--- src/rtl/chan_mux_scan_if.sv ---
// rtl/chan_mux_scan_if.sv - channel/consumer bus bundle for chan_mux_scan
// Optional parity signals are present when CHAN_MUX_PARITY_EN is defined.
interface chan_mux_scan_if #(
  parameter int NUM_CH = 8,
  parameter int DATA_W = 8,
  parameter int SEL_W  = $clog2(NUM_CH)
);
  logic [NUM_CH*DATA_W-1:0] din;
  logic [NUM_CH-1:0]        ch_valid;
  logic [NUM_CH-1:0]        ch_ready;
  logic                     mode;
  logic [SEL_W-1:0]         sel_in;
  logic [DATA_W-1:0]        out_data;
  logic [SEL_W-1:0]         out_sel;
  logic                     out_valid;
  logic                     out_ready;
  logic                     sel_err;
  logic                     err_clr;
`ifdef CHAN_MUX_PARITY_EN
  logic [NUM_CH-1:0]        ch_par;
  logic                     out_par_err;

  modport master (
    output din, ch_valid, mode, sel_in, out_ready, err_clr, ch_par,
    input  ch_ready, out_data, out_sel, out_valid, sel_err, out_par_err
  );
  modport slave (
    input  din, ch_valid, mode, sel_in, out_ready, err_clr, ch_par,
    output ch_ready, out_data, out_sel, out_valid, sel_err, out_par_err
  );
`else
  modport master (
    output din, ch_valid, mode, sel_in, out_ready, err_clr,
    input  ch_ready, out_data, out_sel, out_valid, sel_err
  );
  modport slave (
    input  din, ch_valid, mode, sel_in, out_ready, err_clr,
    output ch_ready, out_data, out_sel, out_valid, sel_err
  );
`endif
endinterface

--- src/rtl/chan_mux_scan.sv ---
// rtl/chan_mux_scan.sv - N-channel registered mux with manual or round-robin selection
// Optional per-channel parity check enabled by CHAN_MUX_PARITY_EN.
module chan_mux_scan #(
  parameter int NUM_CH = 8,
  parameter int DATA_W = 8,
  parameter int SEL_W  = $clog2(NUM_CH)
) (
  input logic            clk,
  input logic            rst_n,
  chan_mux_scan_if.slave bus
);

  typedef enum logic {EMPTY, FULL} state_t;

  state_t             state, state_n;
  logic [SEL_W-1:0]   rr_ptr;
  logic               mode_q;
  logic [SEL_W-1:0]   start_ptr;
  logic               scan_entry;
  logic [SEL_W-1:0]   grant;
  logic               grant_ok;
  logic               sel_bad;
  logic               can_load;
  logic               load;
  logic [NUM_CH-1:0]  ready_vec;
  logic [DATA_W-1:0]  sel_data;
  int                 best_off;
  int                 off;

  // A fresh entry into scan mode searches from channel 0 in that same cycle.
  assign scan_entry = bus.mode && !mode_q;
  assign start_ptr  = scan_entry ? '0 : rr_ptr;
  assign can_load   = (state == EMPTY) || bus.out_ready;
  assign load       = can_load && grant_ok;
  assign bus.ch_ready  = ready_vec;
  assign bus.out_valid = (state == FULL);

  // Grant selection: manual index, or nearest valid channel at/after start_ptr.
  always_comb begin
    grant    = '0;
    grant_ok = 1'b0;
    sel_bad  = 1'b0;
    best_off = NUM_CH;
    off      = 0;
    if (!bus.mode) begin
      if (int'(bus.sel_in) >= NUM_CH) begin
        sel_bad = 1'b1;
      end else begin
        grant = bus.sel_in;
        for (int i = 0; i < NUM_CH; i++) begin
          if (i == int'(bus.sel_in)) grant_ok = bus.ch_valid[i];
        end
      end
    end else begin
      for (int i = 0; i < NUM_CH; i++) begin
        off = i - int'(start_ptr);
        if (off < 0) off = off + NUM_CH;
        if (bus.ch_valid[i] && (off < best_off)) begin
          best_off = off;
          grant    = SEL_W'(i);
          grant_ok = 1'b1;
        end
      end
    end
  end

  // Per-channel accept strobe and data of the granted channel.
  always_comb begin
    ready_vec = '0;
    sel_data  = '0;
    for (int i = 0; i < NUM_CH; i++) begin
      if (i == int'(grant)) begin
        ready_vec[i] = load;
        sel_data     = bus.din[i*DATA_W +: DATA_W];
      end
    end
  end

  // Output stage next state: load fills, consumer accept with no load drains.
  always_comb begin
    state_n = state;
    case (state)
      EMPTY:   if (load) state_n = FULL;
      FULL:    if (bus.out_ready && !load) state_n = EMPTY;
      default: state_n = EMPTY;
    endcase
  end

  // State register, output beat, scan pointer and mode history.
  always_ff @(posedge clk or negedge rst_n) begin
    if (!rst_n) begin
      state        <= EMPTY;
      bus.out_data <= '0;
      bus.out_sel  <= '0;
      rr_ptr       <= '0;
      mode_q       <= 1'b0;
    end else begin
      state  <= state_n;
      mode_q <= bus.mode;
      if (load) begin
        bus.out_data <= sel_data;
        bus.out_sel  <= grant;
      end
      if (load && bus.mode) begin
        rr_ptr <= (int'(grant) == NUM_CH - 1) ? '0 : grant + 1'b1;
      end else if (scan_entry) begin
        rr_ptr <= '0;
      end
    end
  end

  // Sticky bad-select flag; a new error outranks a clear in the same cycle.
  always_ff @(posedge clk or negedge rst_n) begin
    if (!rst_n) begin
      bus.sel_err <= 1'b0;
    end else if (sel_bad) begin
      bus.sel_err <= 1'b1;
    end else if (bus.err_clr) begin
      bus.sel_err <= 1'b0;
    end
  end

`ifdef CHAN_MUX_PARITY_EN
  logic sel_par;

  // Parity bit of the granted channel.
  always_comb begin
    sel_par = 1'b0;
    for (int i = 0; i < NUM_CH; i++) begin
      if (i == int'(grant)) sel_par = bus.ch_par[i];
    end
  end

  // Parity error travels and holds with the loaded beat.
  always_ff @(posedge clk or negedge rst_n) begin
    if (!rst_n) begin
      bus.out_par_err <= 1'b0;
    end else if (load) begin
      bus.out_par_err <= ^{sel_data, sel_par};
    end
  end
`endif

endmodule

--- src/flat_wrapper.sv ---
// flat-port wrapper written by rule: the top's interface ports become plain ports
module chan_mux_scan_flat 
#(
  parameter int NUM_CH = 8,
  parameter int DATA_W = 8,
  parameter int SEL_W  = $clog2(NUM_CH)
)
  (clk, rst_n, bus_din, bus_ch_valid, bus_mode, bus_sel_in, bus_out_ready, bus_err_clr, bus_ch_ready, bus_out_data, bus_out_sel, bus_out_valid, bus_sel_err);
  chan_mux_scan_if #(.NUM_CH(NUM_CH), .DATA_W(DATA_W), .SEL_W(SEL_W)) bus_i ();
  input logic clk;
  input logic rst_n;
  input wire logic [$bits(bus_i.din)-1:0] bus_din;
  input wire logic [$bits(bus_i.ch_valid)-1:0] bus_ch_valid;
  input wire logic [$bits(bus_i.mode)-1:0] bus_mode;
  input wire logic [$bits(bus_i.sel_in)-1:0] bus_sel_in;
  input wire logic [$bits(bus_i.out_ready)-1:0] bus_out_ready;
  input wire logic [$bits(bus_i.err_clr)-1:0] bus_err_clr;
  output wire logic [$bits(bus_i.ch_ready)-1:0] bus_ch_ready;
  output wire logic [$bits(bus_i.out_data)-1:0] bus_out_data;
  output wire logic [$bits(bus_i.out_sel)-1:0] bus_out_sel;
  output wire logic [$bits(bus_i.out_valid)-1:0] bus_out_valid;
  output wire logic [$bits(bus_i.sel_err)-1:0] bus_sel_err;
  assign bus_i.din = bus_din;
  assign bus_i.ch_valid = bus_ch_valid;
  assign bus_i.mode = bus_mode;
  assign bus_i.sel_in = bus_sel_in;
  assign bus_i.out_ready = bus_out_ready;
  assign bus_i.err_clr = bus_err_clr;
  assign bus_ch_ready = bus_i.ch_ready;
  assign bus_out_data = bus_i.out_data;
  assign bus_out_sel = bus_i.out_sel;
  assign bus_out_valid = bus_i.out_valid;
  assign bus_sel_err = bus_i.sel_err;
  chan_mux_scan #(.NUM_CH(NUM_CH), .DATA_W(DATA_W), .SEL_W(SEL_W)) u_core (.clk(clk), .rst_n(rst_n), .bus(bus_i));
endmodule
--- config.mk ---
export PLATFORM = ihp-sg13g2
export DESIGN_NAME = chan_mux_scan_flat
export DESIGN_NICKNAME = d
export VERILOG_FILES = /design/src/rtl/chan_mux_scan_if.sv /design/src/rtl/chan_mux_scan.sv /design/src/flat_wrapper.sv
export SDC_FILE = /design/constraint.sdc
export NUM_CORES = 1
export LEC_CHECK = 0
export BUFFER_PORTS_ARGS = -buffer_cell sg13g2_buf_2
export CELL_PAD_IN_SITES_DETAIL_PLACEMENT = 0
export CELL_PAD_IN_SITES_GLOBAL_PLACEMENT = 1
export CORE_MARGIN = 35
export CORE_UTILIZATION = 30
export DETAILED_ROUTE_END_ITERATION = 12
export GPL_TIMING_DRIVEN = 0
export HOLD_SLACK_MARGIN = 0.02
export PLACE_DENSITY_LB_ADDON = 0.1
export SLEW_MARGIN = 20
export SYNTH_ARGS = -nofsm -noshare
export SYNTH_HDL_FRONTEND = slang
export SYNTH_SLANG_ARGS = --single-unit
--- constraint.sdc ---
create_clock -name clk -period 3.2 [get_ports clk]
set_input_delay 0.64 -clock clk [delete_from_list [all_inputs] [get_ports clk]]
set_output_delay 0.64 -clock clk [all_outputs]
set_load 0.005 [all_outputs]
--- ihp-sg13g2_excerpts/config.mk ---
# Excerpt of ihp-sg13g2/config.mk
# The design's config.mk overrides what is set with ?=.
export DONT_USE_CELLS += \
sg13g2_lgcp_1 \
sg13g2_sighold \
sg13g2_slgcp_1 \
sg13g2_dfrbp_2
export IO_PLACER_V ?= Metal2
export IO_PLACER_H ?= Metal3
export MIN_ROUTING_LAYER    ?= Metal2
export MAX_ROUTING_LAYER    ?= Metal5
--- ihp-sg13g2_excerpts/tech.lef ---
# Excerpt of ihp-sg13g2/lef/sg13g2_tech.lef
LAYER Metal1
  TYPE ROUTING ;
  DIRECTION HORIZONTAL ;
  PITCH 0.42 ;
  WIDTH 0.16 ;
END Metal1
LAYER Metal2
  TYPE ROUTING ;
  DIRECTION VERTICAL ;
  PITCH 0.48 ;
  WIDTH 0.20 ;
END Metal2
LAYER Metal3
  TYPE ROUTING ;
  DIRECTION HORIZONTAL ;
  PITCH 0.42 ;
  WIDTH 0.20 ;
END Metal3
LAYER Metal4
  TYPE ROUTING ;
  DIRECTION VERTICAL ;
  PITCH 0.48 ;
  WIDTH 0.20 ;
END Metal4
LAYER Metal5
  TYPE ROUTING ;
  DIRECTION HORIZONTAL ;
  PITCH 0.42 ;
  WIDTH 0.20 ;
END Metal5
# Excerpt of ihp-sg13g2/lef/sg13g2_stdcell.lef
SITE CoreSite
  CLASS CORE ;
  SIZE 0.48 BY 3.78 ;
END CoreSite
--- ihp-sg13g2_excerpts/setRC.tcl ---
# Excerpt of ihp-sg13g2/setRC.tcl
# Resistance in kohm and capacitance in pF, per um of wire. Final timing uses extracted values instead.
set_layer_rc -layer Metal2 -resistance 2.53519E-03 -capacitance 1.69121E-04
set_layer_rc -layer Metal3 -resistance 1.54329E-03 -capacitance 1.82832E-04
set_layer_rc -layer Metal4 -resistance 6.31424E-04 -capacitance 1.66454E-04
set_layer_rc -layer Metal5 -resistance 6.84051E-04 -capacitance 8.57431E-05
set_wire_rc -signal -resistance 2.07259E-03 -capacitance 1.73072E-04
set_wire_rc -clock -resistance 2.48603E-03 -capacitance 1.44812E-04
--- ihp-sg13g2_excerpts/cells.lib ---
/* An excerpt, not the whole library; the values are those that the flow read. Cells: for some kinds
   of gate, the type with the most instances after synthesis (run 1). Some cells of the worst setup
   path after layout (run 1) are included. Some of that path's arcs have their delay table, in full.
   Where several tables fit an arc's edges, the slowest sets its delay; tables that set no delay on
   this path are left out. Everything else is left out. */
/* ihp-sg13g2/lib/sg13g2_stdcell_typ_1p20V_25C.lib */
library (sg13g2_stdcell_typ_1p20V_25C) {
  delay_model : table_lookup;
  capacitive_load_unit (1,pf);
  leakage_power_unit : "1pW";
  time_unit : "1ns";
  voltage_unit : "1V";
  nom_temperature : 25;
  nom_voltage : 1.2;
  operating_conditions (sg13g2_stdcell_typ_1p20V_25C) {
    process : 1;
    temperature : 25;
    voltage : 1.2;
  }
  lu_table_template (TIMING_DELAY_7x7ds1) {
    variable_1 : input_net_transition;
    variable_2 : total_output_net_capacitance;
  }
  cell (sg13g2_a21oi_1) {
    area : 9.072;
    cell_leakage_power : 114.477;
    pin (Y) {
      direction : "output";
      function : "!((A1*A2)+B1)";
    }
    pin (A1) {
      direction : "input";
      capacitance : 0.00301392;
    }
    pin (A2) {
      direction : "input";
      capacitance : 0.00304949;
    }
    pin (B1) {
      direction : "input";
      capacitance : 0.00287829;
    }
  }
  cell (sg13g2_a221oi_1) {
    area : 14.5152;
    pin (Y) {
      direction : "output";
      function : "!((A1*A2)+(B1*B2)+C1)";
      timing () {
        related_pin : "B2";
        timing_sense : negative_unate;
        timing_type : combinational;
        when : "(A1 * !A2 * B1 * !C1)";
        cell_rise (TIMING_DELAY_7x7ds1) {
          index_1 ("0.0186, 0.0966, 0.174, 0.3294, 0.6408, 1.263, 2.5074");
          index_2 ("0.001, 0.0234, 0.039, 0.0648, 0.108, 0.18, 0.3");
          values ( \
            "0.107336, 0.3069, 0.444153, 0.670791, 1.05023, 1.68157, 2.73412", \
            "0.136267, 0.33759, 0.475176, 0.70241, 1.08132, 1.71433, 2.76564", \
            "0.157489, 0.364341, 0.502094, 0.729024, 1.10886, 1.74051, 2.79396", \
            "0.190059, 0.415989, 0.55627, 0.784059, 1.16386, 1.79589, 2.8489", \
            "0.23475, 0.5061, 0.657984, 0.894278, 1.27707, 1.90975, 2.9628", \
            "0.292029, 0.639331, 0.81966, 1.08393, 1.48967, 2.13348, 3.18669", \
            "0.375875, 0.83052, 1.06028, 1.38107, 1.84952, 2.54799, 3.6347" \
          );
        }
      }
    }
    pin (A1) {
      direction : "input";
      capacitance : 0.00296655;
    }
    pin (A2) {
      direction : "input";
      capacitance : 0.00300247;
    }
    pin (B1) {
      direction : "input";
      capacitance : 0.00292453;
    }
    pin (B2) {
      direction : "input";
      capacitance : 0.00302059;
    }
    pin (C1) {
      direction : "input";
      capacitance : 0.0028559;
    }
  }
  cell (sg13g2_buf_1) {
    area : 7.2576;
    pin (X) {
      direction : "output";
      function : "A";
      timing () {
        related_pin : "A";
        timing_sense : positive_unate;
        timing_type : combinational;
        cell_fall (TIMING_DELAY_7x7ds1) {
          index_1 ("0.0186, 0.0966, 0.174, 0.3294, 0.6408, 1.263, 2.5074");
          index_2 ("0.001, 0.0234, 0.039, 0.0648, 0.108, 0.18, 0.3");
          values ( \
            "0.0526983, 0.107891, 0.142774, 0.200168, 0.296146, 0.455843, 0.722237", \
            "0.0854813, 0.142136, 0.177085, 0.234525, 0.330515, 0.491617, 0.756459", \
            "0.105421, 0.163464, 0.198522, 0.256115, 0.352066, 0.511884, 0.778005", \
            "0.132725, 0.194589, 0.229552, 0.287209, 0.383192, 0.54323, 0.809102", \
            "0.16867, 0.237272, 0.27227, 0.32979, 0.425438, 0.585066, 0.851331", \
            "0.212305, 0.292907, 0.329177, 0.387075, 0.482603, 0.641712, 0.908017", \
            "0.262584, 0.362418, 0.402889, 0.463657, 0.559591, 0.719389, 0.985341" \
          );
        }
      }
    }
    pin (A) {
      direction : "input";
      capacitance : 0.00226339;
    }
  }
  cell (sg13g2_inv_1) {
    area : 5.4432;
    cell_leakage_power : 63.0032;
    pin (Y) {
      direction : "output";
      function : "!(A)";
    }
    pin (A) {
      direction : "input";
      capacitance : 0.00286745;
    }
  }
  cell (sg13g2_nand2_1) {
    area : 7.2576;
    cell_leakage_power : 81.2456;
    pin (Y) {
      direction : "output";
      function : "!(A*B)";
    }
    pin (A) {
      direction : "input";
      capacitance : 0.00288593;
    }
    pin (B) {
      direction : "input";
      capacitance : 0.00297812;
    }
  }
  cell (sg13g2_nor2_1) {
    area : 7.2576;
    cell_leakage_power : 82.9235;
    pin (Y) {
      direction : "output";
      function : "!(A+B)";
    }
    pin (A) {
      direction : "input";
      capacitance : 0.00304068;
    }
    pin (B) {
      direction : "input";
      capacitance : 0.00291906;
    }
  }
  cell (sg13g2_nor2_2) {
    area : 10.8864;
    pin (Y) {
      direction : "output";
      function : "!(A+B)";
      timing () {
        related_pin : "B";
        timing_sense : negative_unate;
        timing_type : combinational;
        cell_rise (TIMING_DELAY_7x7ds1) {
          index_1 ("0.0186, 0.0966, 0.174, 0.3294, 0.6408, 1.263, 2.5074");
          index_2 ("0.001, 0.0234, 0.039, 0.0648, 0.108, 0.18, 0.3");
          values ( \
            "0.0310609, 0.0993172, 0.144975, 0.219761, 0.344584, 0.552478, 0.899323", \
            "0.0515849, 0.133242, 0.179925, 0.255235, 0.380412, 0.588677, 0.935714", \
            "0.062146, 0.161613, 0.212425, 0.289809, 0.415365, 0.623506, 0.970105", \
            "0.0767924, 0.204997, 0.266687, 0.354271, 0.486423, 0.696637, 1.04305", \
            "0.0960221, 0.26652, 0.346924, 0.456857, 0.612191, 0.839146, 1.19266", \
            "0.121341, 0.34647, 0.454533, 0.599503, 0.797765, 1.07213, 1.46405", \
            "0.153764, 0.45101, 0.594452, 0.790402, 1.05603, 1.41106, 1.90204" \
          );
        }
      }
    }
    pin (A) {
      direction : "input";
      capacitance : 0.00580332;
    }
    pin (B) {
      direction : "input";
      capacitance : 0.00560432;
    }
  }
  cell (sg13g2_o21ai_1) {
    area : 9.072;
    cell_leakage_power : 126.64;
    pin (Y) {
      direction : "output";
      function : "!((A1+A2)*B1)";
    }
    pin (A1) {
      direction : "input";
      capacitance : 0.00337155;
    }
    pin (A2) {
      direction : "input";
      capacitance : 0.0033406;
    }
    pin (B1) {
      direction : "input";
      capacitance : 0.00320963;
    }
  }
}
Word-level counts from Yosys, hierarchy flattened
Index checks and enable logic that the tools add are counted.
- output and inout bits: 21
- register bits after elaboration: 16
- logic and storage cells: 148
- input bits: 80
- reduce and logical (&&, ||, !) cells: 17
- order comparisons: 16
- muxes and demuxes: 77
- add/sub/neg operators: 17
- equal/unequal tests: 15
- bitwise logic cells: 1
- operators with widths (operator ; number):
    $mux W32 ; 30
    $add A32 B5 Y32 const B ; 8
    $lt A32 B1 Y1 const B ; 8
    $lt A32 B32 Y1 ; 7
    $mux W8 ; 8
    $lt A32 B5 Y1 const B ; 1
    $mux W1 ; 28
    $eq A3 B3 Y1 const A ; 8
    $mux W3 ; 8
    $sub A3 B3 Y4 const A ; 4
    $eq A2 B3 Y1 const A ; 4
    $logic_and A1 B1 Y1 ; 12
    $sub A1 B3 Y4 const A ; 2
    $sub A2 B3 Y4 const A ; 2
    $eq A1 B3 Y1 const A ; 2
    $logic_not A3 Y1 ; 2
    $mux W2 ; 2
    $add A3 B1 Y3 const B ; 1
    $eq A3 B1 Y1 const B ; 1
    $logic_not A1 Y1 ; 2
    $pmux W1 S2 ; 1
    $logic_or A1 B1 Y1 ; 1
    $not A1 Y1 ; 1

Depth between registers and ports, before layout
Gate-level depths: netlist (run 1).
- depth after elaboration: 48
- depth in mapped cells: 19

Least setup slack after synthesis (run 1)
Ideal clock, no wire load.
- kind: input-to-output
- from: in bus_mode
- to: out bus_ch_ready[2]
- buffers on the path: 4
- stages: 16
- data required time: 2560 ps
- slack: -25 ps
- arrival: 2585 ps
- path through: buf_8 nor2b_1 buf_4 nor2_2 a22oi_1 a221oi_1 a221oi_1 o21ai_1 nand3_1 a221oi_1 a22oi_1 a21oi_2 buf_8 buf_8 nand2_1 nor2_1
- cells in the longest elaborated chain, start to end: 40
- elaborated cells between the ends (all ways): 92
- ends and longest elaborated chain (item ; line ; source):
    start, declared ; flat_wrapper.sv:14 ; input wire logic [$bits(bus_i.mode)-1:0] bus_mode;
    $logic_and A1 B1 Y1 ; chan_mux_scan.sv:31 ; assign scan_entry = bus.mode && !mode_q;
    $mux W3 ; chan_mux_scan.sv:32 ; assign start_ptr = scan_entry ? '0 : rr_ptr;
    $sub A1 B3 Y4 ; chan_mux_scan.sv:56 ; off = i - int'(start_ptr);
    $add A32 B5 Y32 or $lt A32 B1 Y1 (tied branches) ; chan_mux_scan.sv:57 ; if (off < 0) off = off + NUM_CH;
    $mux W32 ; chan_mux_scan.sv:57 ;
    $mux W32 ; chan_mux_scan.sv:45 ; if (!bus.mode) begin
    $lt A32 B5 Y1 ; chan_mux_scan.sv:58 ; if (bus.ch_valid[i] && (off < best_off)) begin
    $logic_and A1 B1 Y1 ; chan_mux_scan.sv:58 ;
    [... 24 more ...] ; - ;
    $mux W32 ; chan_mux_scan.sv:58 ;
    $mux W32 ; chan_mux_scan.sv:45 ;
    $lt A32 B32 Y1 ; chan_mux_scan.sv:58 ;
    $logic_and A1 B1 Y1 ; chan_mux_scan.sv:58 ;
    $mux W3 or $mux W1 (tied branches) ; chan_mux_scan.sv:58 ;
    $mux W3 or $mux W1 (tied branches) ; chan_mux_scan.sv:45 ;
    $eq A3 B3 Y1 or $logic_and A1 B1 Y1 (tied branches) ; chan_mux_scan.sv:72, chan_mux_scan.sv:34 ;
    $mux W1 (*) ; chan_mux_scan.sv:72 ; if (i == int'(grant)) begin
    end, declared ; flat_wrapper.sv:18 ; output wire logic [$bits(bus_i.ch_ready)-1:0] bus_ch_ready;
Every way passes the cells marked *; elsewhere a longest branch is shown, timed or not. The select of a mux whose other input is x is not followed.

Worst setup path in the final report (run 1)
- from: in bus_mode
- to: out bus_ch_ready[6]
- cells in the longest elaborated chain, start to end: 40
- elaborated cells between the ends (all ways): 92
- ends and longest elaborated chain (item ; line):
    $logic_and A1 B1 Y1 ; chan_mux_scan.sv:31
    $mux W3 ; chan_mux_scan.sv:32
    $sub A1 B3 Y4 ; chan_mux_scan.sv:56
    $add A32 B5 Y32 or $lt A32 B1 Y1 (tied branches) ; chan_mux_scan.sv:57
    $mux W32 ; chan_mux_scan.sv:57
    $mux W32 ; chan_mux_scan.sv:45
    $lt A32 B5 Y1 ; chan_mux_scan.sv:58
    $logic_and A1 B1 Y1 ; chan_mux_scan.sv:58
    [... 24 more ...] ; -
    $mux W32 ; chan_mux_scan.sv:58
    $mux W32 ; chan_mux_scan.sv:45
    $lt A32 B32 Y1 ; chan_mux_scan.sv:58
    $logic_and A1 B1 Y1 ; chan_mux_scan.sv:58
    $mux W3 or $mux W1 (tied branches) ; chan_mux_scan.sv:58
    $mux W3 or $mux W1 (tied branches) ; chan_mux_scan.sv:45
    $eq A2 B3 Y1 or $logic_and A1 B1 Y1 (tied branches) ; chan_mux_scan.sv:72, chan_mux_scan.sv:34
    $mux W1 (*) ; chan_mux_scan.sv:72
Marks and branches as above.

Use of the excerpt's cells after synthesis (run 1)
- instances and area (cell type ; number ; total area (um^2)):
    nand2_1 ; 29 ; 210.5
    nor2_1 ; 28 ; 203.2
    a21oi_1 ; 26 ; 235.9
    o21ai_1 ; 26 ; 235.9
    a221oi_1 ; 22 ; 319.3
    inv_1 ; 19 ; 103.4
    buf_1 ; 5 ; 36.3
    nor2_2 ; 4 ; 43.5
    other types (26) ; 170 ; 2659.1
    total ; 329 ; 4047.1

Slew, load and delay along the final worst setup path (run 1)
With extracted wires. A load is pins plus wire; the timer also models wire resistance, so a delay can differ from the table's value at that load.
- kind: input-to-output
- arrival at the input port: 0.6400 ns
- arcs (cell type ; pins ; edges ; input wire delay (ns) ; slew at the input (ns) ; load capacitance (pF) ; cell delay (ns)):
    buf_16 ; A -> X ; fall -> fall ; 0.0003 ; 0.0006 ; 0.0201 ; 0.0579
    buf_16 ; A -> X ; fall -> fall ; 0.0002 ; 0.0191 ; 0.0157 ; 0.0660
    nand2b_2 ; B -> Y ; fall -> rise ; 0.0002 ; 0.0190 ; 0.0119 ; 0.0361
    buf_8 ; A -> X ; rise -> rise ; 0.0001 ; 0.0436 ; 0.0316 ; 0.0800
    nand3_1 ; B -> Y ; rise -> fall ; 0.0002 ; 0.0294 ; 0.0041 ; 0.0755
    a221oi_1 ; B1 -> Y ; fall -> rise ; 0.0000 ; 0.0816 ; 0.0032 ; 0.1369
    buf_2 ; A -> X ; rise -> rise ; 0.0000 ; 0.1111 ; 0.0226 ; 0.1315
    nand2_1 ; B -> Y ; rise -> fall ; 0.0006 ; 0.0581 ; 0.0060 ; 0.0699
    a21oi_2 ; B1 -> Y ; fall -> rise ; 0.0000 ; 0.0497 ; 0.0088 ; 0.0746
    a221oi_1 ; C1 -> Y ; rise -> fall ; 0.0001 ; 0.0651 ; 0.0045 ; 0.0501
    buf_2 ; A -> X ; fall -> fall ; 0.0000 ; 0.0959 ; 0.0157 ; 0.1170
    buf_8 ; A -> X ; fall -> fall ; 0.0002 ; 0.0378 ; 0.0145 ; 0.0770
    o21ai_1 ; A2 -> Y ; fall -> rise ; 0.0000 ; 0.0216 ; 0.0042 ; 0.0819
    nand3_1 ; A -> Y ; rise -> fall ; 0.0000 ; 0.0781 ; 0.0140 ; 0.1475
    buf_1 ; A -> X ; fall -> fall ; 0.0003 ; 0.1398 ; 0.0067 ; 0.1111
    a221oi_1 ; B2 -> Y ; fall -> rise ; 0.0001 ; 0.0335 ; 0.0083 ; 0.1782
    a22oi_1 ; B2 -> Y ; rise -> fall ; 0.0001 ; 0.1677 ; 0.0129 ; 0.1422
    a21oi_2 ; A1 -> Y ; fall -> rise ; 0.0002 ; 0.1192 ; 0.0230 ; 0.1417
    buf_8 ; A -> X ; rise -> rise ; 0.0006 ; 0.1199 ; 0.0586 ; 0.1238
    inv_8 ; A -> Y ; rise -> fall ; 0.0007 ; 0.0444 ; 0.0184 ; 0.0271
    nor2_2 ; B -> Y ; fall -> rise ; 0.0001 ; 0.0173 ; 0.0132 ; 0.0676
    buf_1 ; A -> X ; rise -> rise ; 0.0002 ; 0.0741 ; 0.0085 ; 0.0954
    and2_1 ; A -> X ; rise -> rise ; 0.0002 ; 0.0446 ; 0.0041 ; 0.0865
    buf_2 ; A -> X ; rise -> rise ; 0.0000 ; 0.0306 ; 0.0127 ; 0.0796
- arrival: 2.8999 ns
- data required time: 2.5600 ns
- slack: -0.3399 ns

==> results of run 1 <==
==> final timing paths <==
kind | end | cells after the start
worst max-delay path | bus_ch_ready[6] | 24
worst min-delay path | u_core.bus.out_data[3] | 2
worst max register to register | u_core.bus.out_sel[1] | 31
worst min register to register | u_core.bus.out_data[3] | 2
max in group asynchronous | u_core.rr_ptr[0] | 3
min in group asynchronous | u_core.bus.out_data[6] | 2
==> synth_stat cells, types with 5 or more instances <==
library cell	number	area [um2]
a21o_1	13	165
a21oi_1	26	236
a221oi_1	22	319
a22oi_1	21	228
and2_1	10	90.7
buf_1	5	36.3
buf_2	6	54.4
buf_8	5	118
dfrbpq_1	16	784
inv_1	19	103
mux2_1	15	272
nand2_1	29	210
nand2b_1	10	90.7
nand3_1	16	145
nor2_1	28	203
nor2b_1	9	81.6
nor3_1	14	127
o21ai_1	26	236
or2_1	7	63.5
==> cell families after synthesis <==
| group | synth area share, % |
|---|---|
| multiplexers | 9.55 |
| other | 0.179 |
| AO/OA/AOI/OAI | 30.3 |
| AND/OR/NAND/NOR | 31.2 |
| XOR/XNOR | 1.08 |
| buffers and inverters | 8.25 |
| flip-flops | 19.4 |
==> metrics by stage <==
step / TNS [ps] / area (um2) / total power (uW) / hold slack, ps / utilization, %
floorplan: 0 / 4070 / 953 / 270 / -
global placement: -9750 / 4960 / 1230 / 272 / 39.1
detailed placement: -15450 / 5090 / 1250 / 277 / 40.2
CTS: -2540 / 6320 / 1640 / 287 / 49.8
global route: -4240 / 6610 / 1870 / 306 / 52.1
finish: -2380 / 6610 / 1760 / 283 / 52.1
==> layout make-up <==
type                    count  area, um2  share of cell area, %
flip-flops and latches     16        784                   11.9
multi-input cells         275       3120                   47.2
clock buffers               5       72.6                   1.10
repair buffers            233       2200                   33.3
inverters                  20        138                   2.09
tie cells                   1       7.26                  0.110
plain buffers              14        285                   4.31
==> power groups by stage <==
stage	combinational (uW)	sequential (uW)	clock, uW
finish	1250	400	109
global route	1350	405	121
CTS	1130	399	110
detailed placement	849	402	0
global placement	831	400	0
floorplan	553	399	0
==> flip-flops by register name, summed over array words and instances, names as in the netlist <==
register,cells
u_core.bus.out_data,8
u_core.rr_ptr,3
u_core.bus.out_valid,1
u_core.mode_q,1
u_core.bus.out_sel,3
==> placed cells by master, fill, tap and decap left out, types with 10 or more instances in the layout <==
master	instances
a21o_1	13
a21oi_1	15
a21oi_2	13
a221oi_1	22
a22oi_1	21
and2_1	10
buf_1	101
buf_2	127
buf_8	12
dfrbpq_1	16
inv_1	16
mux2_1	15
nand2_1	22
nand3_1	16
nor2_1	19
nor2_2	13
o21ai_1	26
==> worst min-delay path, cell delays in order, from the launching register on <==
cell and delay, ps:
dfrbpq_1 180, nand2_1 40, o21ai_1 40
==> layer usage <==
| layer | part of all wire, % | global-route usage, % | routed length, um | vias up |
|---|---|---|---|---|
| Metal2 | 50 | 14.1 | 8550 | 1527 |
| Metal4 | 3.7 | 0 | 632 | 0 |
| Metal5 | 0 | 0 | 0 | - |
| Metal1 | - | - | - | 1694 |
| Metal3 | 47 | 11.1 | 8070 | 117 |
==> repair_timing <==
item | CTS | global route
setup endpoints to repair | 20 | 17
pin swaps | 48 | 55
gates resized for setup | 70 | 47
setup buffers | 100 | 46
gates cloned | 0 | 0
==> impl_results.md, run 1 <==
* CP bufs+invs at 11
* Synth unique cells at 34
* Root Driver: buf_4
* Hold Crit Class: reg2reg
* Row count at 29
* Gr usage total at under 10%
* Failing checks: setup timing
* Maximum VDD drop at 5.35 mV
* Cell Area, Synth at between 4000 and 5000 um2
* CP max FO at 7
* Final Worst Setup Slack at -340 ps
* Placed insts at 446
* Main flop type after synthesis: dfrbpq_1
* First-pass GRT wire length at between 20000 and 25000 um
* Syn Area/Cell at approximately 12 um2
* Fill count at slightly below 800
* Status: finished, violations left
* Routed WL at 17200 um
* FF-to-FF Start: u_core.rr_ptr[0]
* DIE HEIGHT at roughly 190 um
* Post-DP HPWL at between 10000 and 15000 um
* Post-place setup slack at -1180 ps
* Relative slew slack at between 90 and 100%
* Sequential share of the synthesized area at between 15 and 20%
* NumNets Final at around 650
* Remaining antenna violation count at 0
* Die ar. at 34700 um2
* Synth warn at 1
* Sw Ratio at 39.1%
* Worst-Margin Slew at 241 ps
* Pin count of the biggest net entering global routing at 9
* CTS buffer count at 5
* DIE WIDTH at 186 um
* Slew Viols, Final at 0
* Critical Path Start: bus_mode
* CP peak stage delay at 180 ps
* CP Cell Sequence: buf_16 > buf_16 > nand2b_2 > buf_8 > nand3_1 > a221oi_1 > buf_2 > nand2_1 > a21oi_2 > a221oi_1 > buf_2 > buf_8 > o21ai_1 > nand3_1 > buf_1 > a221oi_1 > a22oi_1 > a21oi_2 > buf_8 > inv_8 > nor2_2 > buf_1 > and2_1 > buf_2
* Flops & latches, synth at 16
* R2R setup slack at -140 ps
* Mapped Cells at 329
* Final min period at roughly 3500 ps
* Initial antenna violation count at 0
* Synth-to-Final Area Change at 63.2%
* Max-Cap Viols at 0
* Flop pwr share at 22.8%
* WS Path Type: in2out
* Hold Startpoint: u_core.bus.out_data[3]
* Worst-Skew Late Latency at 190 ps
* Internal power at 1070 uW
* Sink Count at 16
* Clk pin slew, worst setup/hold paths at roughly 30 ps
* Crit path arrival time at 2900 ps
* Share of layout cells above drive strength 1 at roughly 37%
* Final Hold Fails at 0
* CTS tree: built
* Initial detailed-routing violation count at between 200 and 250
* Leakage at 0.420 uW
* Non-Filler Instances at 564
* First-pass detailed-route iteration total at 4
* Clock share of power at 6.2%
* DRC at 0
* Core ar. at 12700 um2
* Vias in the first global route at 3375
* Hold_buf cts at 0
* RSZ-0062 raised after global routing: yes
* FMAX at between 0.2 and 0.3 GHz
* Via/cell ratio at between 5 and 6
* Critical path's slowest cell: a221oi_1
* Tap cell count at 0
* Worst setup SP type: input pin
* Max-fanout violation count at 0
* CP delay by family, top: buffers and inverters
* Gate power share at 71.0%
* Ports at 101
* Drt wl/cell at just over 30 um
* Ant diodes at 0
* Finish-stage setup viols at 10
* Post-synth net total at 409
* H-tree depth at 2
* Net load switching power at between 600 and 700 uW
* Via count at roughly 3300
* Power per cell area at 266 nW/um2
* Gr ovfl total at 0
* CP Capture Type: primary output
* Clock buffer depth at 2
* Gpl congestion at ~0.57
* Clock skew at about 8.8 ps
* Port bufs at 98
* Final period utilization at 111%
* Starting Density at 31.9%
* Worst Path Required at ~2600 ps
Note: power is estimated with default switching activity, not from simulation.
==> run 2: changes to the inputs <==
--- a/config.mk
+++ b/config.mk
@@ -8,6 +8,7 @@
 export BUFFER_PORTS_ARGS = -buffer_cell sg13g2_buf_2
 export CELL_PAD_IN_SITES_DETAIL_PLACEMENT = 0
 export CELL_PAD_IN_SITES_GLOBAL_PLACEMENT = 1
+export CORE_ASPECT_RATIO = 1.2
 export CORE_MARGIN = 35
 export CORE_UTILIZATION = 30
 export DETAILED_ROUTE_END_ITERATION = 12
==> constraint.sdc (replaced) <==
create_clock -name clk -period 3.53 [get_ports clk]
set_input_delay 0.706 -clock clk [delete_from_list [all_inputs] [get_ports clk]]
set_output_delay 0.706 -clock clk [all_outputs]
set_load 0.005 [all_outputs]
==> impl_results.md, run 2 (synthesis results as in run 1) <==
* Critical path's slowest cell: a221oi_1
* Commonest non-fill, non-tap cell in the layout: buf_2
* Via/cell ratio at 6.11 (+3.3%)
* Core ar. at 12800 um2 (+0.73%)
* H-tree depth at 2 (unchanged)
* Max-Cap Viols at 0 (unchanged)
* WS Path Type: in2out
* Failing checks: setup timing
* Clock skew at 8.95 ps (+0.136 ps)
* Worst setup SP type: input pin
* CP max FO at 7 (unchanged)
* Vias in the first global route at 3352 (-0.68%)
* Critical Path Start: bus_mode
* Status: finished, violations left
* Final Hold Fails at 0 (unchanged)
* Final min period at 3620 ps
* Post-place setup slack at -1100 ps (+79.0 ps)
* Sink Count at 16 (unchanged)
* Port bufs at 98 (unchanged)
* Biggest regs: u_core.bus.out_data (8), u_core.bus.out_sel (3), u_core.rr_ptr (3)
* Fill count at 852 (+8.1%)
* Slew Viols, Final at 0 (unchanged)
* CP Cell Sequence: buf_16 > nand2b_2 > buf_8 > nand3_1 > a221oi_1 > buf_2 > buf_8 > nand2_2 > a21oi_2 > buf_1 > buf_1 > a21o_1 > a221oi_1 > nor3_1 > o21ai_1 > a221oi_1 > buf_2 > nor2_2 > nor2_2 > and2_1 > buf_2
* Clock buffer depth at 2 (unchanged)
* R2R setup slack at 330 ps (+470 ps)
* FMAX at roughly 0.28 GHz
* CTS tree: built
* Post-DP HPWL at 13200 um (+0.78%)
* Via count at 3283 (-1.6%)
* DRC at 0 (unchanged)
* Clk pin slew, worst setup/hold paths at 40 ps (about the same)
* First-pass GRT wire length at 24700 um (+2.4%)
* Die ar. at 34700 um2 (+0.19%)
* CP peak stage delay at 240 ps (+60 ps)
* Starting Density at 31.7% (-0.23 points)
* Leakage at 0.438 uW (+4.3%)
* Reg-to-Reg End: u_core.bus.out_data[4]
* End point of the critical path: bus_ch_ready[6]
* Initial detailed-routing violation count at 154 (-27%)
* Placed insts at 445 (-0.22%)
* Final Worst Setup Slack at -89.9 ps (+250 ps)
* Hold slack at 289 ps (+6.75 ps)
* Final instance area at 6150 um2 (-7.0%)
* Final period utilization at 103%
* Hold Crit Class: reg2reg
* CP Capture Type: primary output
* Pwr Total at 1450 uW (-17%)
* Gr ovfl total at 0 (unchanged)
* RSZ-0062 raised after global routing: yes
* Crit path arrival time at 2910 ps (about the same)
* Ant diodes at 0 (unchanged)
* Power per cell area at 236 nW/um2 (-11%)
* Gpl congestion at 0.589 (+4.1%)
* Share of layout cells above drive strength 1 at 33.0% (-3.6 points)
* DIE WIDTH at 176 um (-5.4%)
* WL Metal3 at 7640 um (-5.3%)
* NumNets Final at 619 (-4.2%)
* Row count at 32 (+10%)
* Initial antenna violation count at 0 (unchanged)
* Finish-stage setup viols at 7 (-3)
* Routed wl Metal4 at 729 um (+15%)
* Root Driver: buf_4
* Max reg flops at 8 (unchanged)
* Metal2 Routed Length at 8370 um (-2.1%)
* Hold_buf cts at 0 (unchanged)
* Area of placed instances at 5070 um2 (-0.50%)
* Pin count of the biggest net entering global routing at 9 (unchanged)
* Synth-to-Final Area Change at 51.9%
* Routed WL at 16700 um (-2.9%)
* Tap cell count at 0 (unchanged)
* DIE HEIGHT at 197 um (+6.0%)
* Maximum VDD drop at 3.20 mV (-40%)
* CTS buffer count at 5 (unchanged)
* FF-to-FF Start: u_core.rr_ptr[0]
* Worst-Skew Late Latency at 190 ps (about the same)
* Worst-Margin Slew at 280 ps (+39.6 ps)
* First-pass detailed-route iteration total at 4 (unchanged)
* Ports at 101 (unchanged)
* Reg with most FFs: u_core.bus.out_data
* Relative slew slack at 88.8% (-1.6 points)
* Reg2Reg Depth at 22 (-29%)
* Max-fanout violation count at 0 (unchanged)
* Drt wl/cell at 31.2 um (+1.9%)
* Worst Path Required at 2820 ps (+260 ps)
* Non-Filler Instances at 537 (-4.8%)
* Remaining antenna violation count at 0 (unchanged)
* Max Used Layer: Metal4
* Gr usage total at 6.34% (+0.083 points)
* Commonest cells after routing, fill and taps aside: buf_2 (113), buf_1 (89), o21ai_1 (26)
-- run 2: cell count changes in the layout (fill, tap and decap cells not counted), sizes merged --
cell	before	now
buf	252	225
-- run 2: how the worst min path moves through the flow --
stage                                      start                      to  slack, ps  cells past startpoint
after floorplan           u_core.bus.out_data[3]  u_core.bus.out_data[3]        270                      2
after global placement     u_core.bus.out_sel[0]   u_core.bus.out_sel[0]        280                      2
after detailed placement  u_core.bus.out_data[3]  u_core.bus.out_data[3]        280                      2
after CTS                  u_core.bus.out_sel[0]   u_core.bus.out_sel[0]        290                      2
after global routing      u_core.bus.out_data[0]  u_core.bus.out_data[0]        310                      2
final                      u_core.bus.out_sel[2]   u_core.bus.out_sel[2]        290                      2
-- run 2: cell type report --
class	instances	area (um2)	area share, %
Buffer	13	187	3.04
Multi-Input combinational cell	275	3060	49.8
Timing Repair Buffer	207	1910	31.1
Sequential cell	16	784	12.8
Clock buffer	5	72.6	1.18
Tie cell	1	7.26	0.118
Inverter	20	125	2.04
-- run 2: power breakdown --
group | total (uW) | switching (uW) | internal, uW
logic | 991 | 514 | 477
registers | 363 | 27.0 | 336
clock network | 97.7 | 45.4 | 51.9
-- run 2: layer usage --
metal | vias up | GRT usage (%)
Metal5 | - | 0
Metal4 | 0 | 0
Metal3 | 125 | 10.4
Metal2 | 1512 | 15.4
Metal1 | 1646 | -
-- run 2: stage by stage --
step,TNS [ps],util (%)
global placement,-5890,38.7
global route,-1900,48.1
floorplan,0,-
finish,-488,48.1
detailed placement,-13220,39.7
CTS,-151,47.1
-- run 2: repair_timing --
action                                  4_1_cts  5_1_grt
pin swaps                                    27       18
setup buffers                                87       14
gates resized for setup                      59       18
endpoints found under the setup margin       19       10
-- run 2: critical path: cells and delay by family --
family                 cells  cell delay (ps)
and+or+nand+nor            7              670
buffers and inverters      8              730
AOI/OAI and AO/OA          6              810
==> run 3: changes to the inputs <==
--- a/config.mk
+++ b/config.mk
@@ -14,7 +14,7 @@
 export DETAILED_ROUTE_END_ITERATION = 12
 export GPL_TIMING_DRIVEN = 0
 export HOLD_SLACK_MARGIN = 0.02
-export PLACE_DENSITY_LB_ADDON = 0.1
+export PLACE_DENSITY = 0.65
 export SLEW_MARGIN = 20
 export SYNTH_ARGS = -nofsm -noshare
 export SYNTH_HDL_FRONTEND = slang
==> impl_results.md, run 3 (synthesis results as in run 1) <==
* Status: finished, violations left
* Failing checks: setup timing
* Synth-to-Final Area Change at 52.9%
* Sw Ratio at 40.2% (-0.24 points)
* Critical path's slowest cell: a221oi_1
* CP bufs+invs at 8 (unchanged)
* CP max FO at 5 (-2)
* Internal power at 886 uW (+2.5%)
* CP delay by family, top: buffers and inverters
* DIE HEIGHT at 197 um (unchanged)
* Final period utilization at 102% (-0.33 points)
* Ports at 101 (unchanged)
* Routed WL at 16900 um (+1.0%)
* CP peak stage delay at 220 ps (-20 ps)
* DIE WIDTH at 176 um (unchanged)
* Slew Viols, Final at 0 (unchanged)
* Ant diodes at 0 (unchanged)
* Crit path arrival time at 2900 ps (about the same)
* DRC at 0 (unchanged)
* Biggest regs: u_core.bus.out_data (8), u_core.bus.out_sel (3), u_core.rr_ptr (3)
* CP Capture Type: primary output
* Maximum VDD drop at 2.10 mV (-34%)
* Net load switching power at 595 uW (+1.5%)
* Gr ovfl total at 0 (unchanged)
* Initial detailed-routing violation count at 265 (+72%)
* Hold Crit Class: reg2reg
* Initial antenna violation count at 0 (unchanged)
* First-pass GRT wire length at 23800 um (-3.6%)
* Tap cell count at 0 (unchanged)
* Clk pin slew, worst setup/hold paths at 30 ps (about the same)
* Finish-stage setup viols at 4 (-3)
* Worst-Skew Late Latency at 180 ps (about the same)
* Hold slack at 289 ps (-0.141 ps)
* Hold_buf cts at 0 (unchanged)
* CTS buffer count at 5 (unchanged)
* Remaining antenna violation count at 0 (unchanged)
* Final Hold Fails at 0 (unchanged)
* Fin Setup TNS at -202 ps (+286 ps)
* Worst Path Required at 2820 ps (about the same)
* H-tree depth at 2 (unchanged)
* Sink Count at 16 (unchanged)
* Fill count at 852 (unchanged)
* Final Worst Setup Slack at -78.2 ps (+11.8 ps)
* Drt wl/cell at 31.4 um (+0.81%)
* Commonest non-fill, non-tap cell in the layout: buf_2
* Max-fanout violation count at 0 (unchanged)
* First-pass detailed-route iteration total at 5 (+1)
* Crit path top cell by count: a221oi_1
* CP Cell Sequence: buf_16 > nor2b_2 > buf_8 > nor2_2 > buf_8 > a22oi_1 > a221oi_1 > buf_1 > a221oi_1 > buf_1 > o21ai_1 > nand3_1 > a221oi_1 > buf_1 > a221oi_1 > buf_2 > nor2_2 > nand2b_2 > nor3_2 > buf_2
* Gate power share at 69.1% (+0.8 points)
* WS Path Type: in2out
* Leakage at 0.438 uW (about the same)
* Worst-Margin Slew at 344 ps (+63.2 ps)
* Core ar. at 12800 um2 (unchanged)
* Die ar. at 34700 um2 (unchanged)
* Port bufs at 98 (unchanged)
* Commonest cells after routing, fill and taps aside: buf_2 (111), buf_1 (96), o21ai_1 (26)
* Vias in the first global route at 3311 (-1.2%)
* Gpl congestion at 0.612 (+3.9%)
* Gr usage total at 6.10% (-0.24 points)
* Reg with most FFs: u_core.bus.out_data
* FMAX at 0.277 GHz (+0.33%)
* Starting Density at 31.7% (unchanged)
* Via count at 3305 (+0.67%)
* Worst setup SP type: input pin
* Final min period at 3610 ps (-11.8 ps)
* Clock share of power at 6.2% (-0.5 points)
* Via/cell ratio at 6.14 (+0.48%)
* Clock skew at 3.46 ps (-5.49 ps)
* Post-DP HPWL at 13600 um (+2.6%)
* Relative slew slack at 86.3% (-2.5 points)
* Share of layout cells above drive strength 1 at 32.5% (-0.43 points)
* CTS tree: built
* Max-Cap Viols at 0 (unchanged)
* Clock buffer depth at 2 (unchanged)
* Flop pwr share at 24.7% (-0.3 points)
* NumNets Final at 620 (+0.16%)
* Row count at 32 (unchanged)
* Root Driver: buf_4
* Pin count of the biggest net entering global routing at 9 (unchanged)
* Max reg flops at 8 (unchanged)
* Power per cell area at 239 nW/um2 (+1.4%)
* RSZ-0062 raised after global routing: yes
-- run 3: cell types whose count changed in the layout (fill, tap and decap cells not counted), moves of 2 or more --
cell     delta
buf_1       +7
buf_16      +3
buf_2       -2
buf_8       -6
inv_4       -2
inv_8       +2
nor2_1      -2
nor2_2      +2
nor2b_1     -2
nor2b_2     +2
-- run 3: stage by stage --
step                      setup WS [ps]  util (%)  std cells  total power [uW]  area, um2
after floorplan                     173         -        329               858       4050
after global placement             -638      38.7        427              1110       4940
after detailed placement          -1250      39.7        446              1140       5070
after CTS                          -127      46.3        505              1430       5920
after global routing               -222      48.5        538              1590       6190
final                             -78.2      48.5        538              1480       6190
-- run 3: metal layers --
| metal | GRT usage, % | vias to the layer above | routed length, um |
|---|---|---|---|
| Metal1 | - | 1643 | - |
| Metal2 | 13.5 | 1529 | 7940 |
| Metal3 | 11.0 | 129 | 8280 |
| Metal4 | 0.0878 | 4 | 681 |
| Metal5 | 0 | - | 8 |
-- run 3: layout make-up --
cell class | count | area, um2 | area share [%]
Buffer | 14 | 227 | 3.66
Clock buffer | 5 | 72.6 | 1.17
Tie cell | 1 | 7.26 | 0.117
Inverter | 20 | 138 | 2.23
Timing Repair Buffer | 207 | 1890 | 30.5
Sequential cell | 16 | 784 | 12.7
Multi-Input combinational cell | 275 | 3080 | 49.7
-- run 3: path summary, 6_finish.rpt --
| check | to | cells after the start | from | slack (ps) |
|---|---|---|---|---|
| worst max register to register | u_core.rr_ptr[1] | 30 | u_core.rr_ptr[0] | 150 |
| max in group asynchronous | u_core.bus.out_data[3] | 3 | rst_n | 2340 |
| worst min-delay path | u_core.bus.out_sel[2] | 2 | u_core.bus.out_sel[2] | 290 |
| worst max-delay path | bus_ch_ready[5] | 20 | bus_mode | -80 |
| min in group asynchronous | u_core.bus.out_data[7] | 2 | rst_n | 890 |
| worst min register to register | u_core.bus.out_sel[2] | 2 | u_core.bus.out_sel[2] | 290 |
-- run 3: power groups by stage --
stage,Combinational [uW],Sequential (uW),Clock (uW)
3_3_place_gp,746,366,0
5_1_grt,1120,370,103
3_5_place_dp,772,366,0
4_1_cts,971,365,95.7
2_1_floorplan,496,362,0
6_report,1020,365,92.2
-- run 3: worst min-delay path, cell delays in order (launching register included) --
cell      delay [ps]
dfrbpq_1         180
nand2_1           40
o21ai_1           40
-- run 3: what timing repair did --
item / 4_1_cts / 5_1_grt
pin swaps: 28 / 37
resized for setup: 60 / 28
endpoints found under the setup margin: 19 / 15
cloned: 0 / 0
setup buffers: 61 / 45
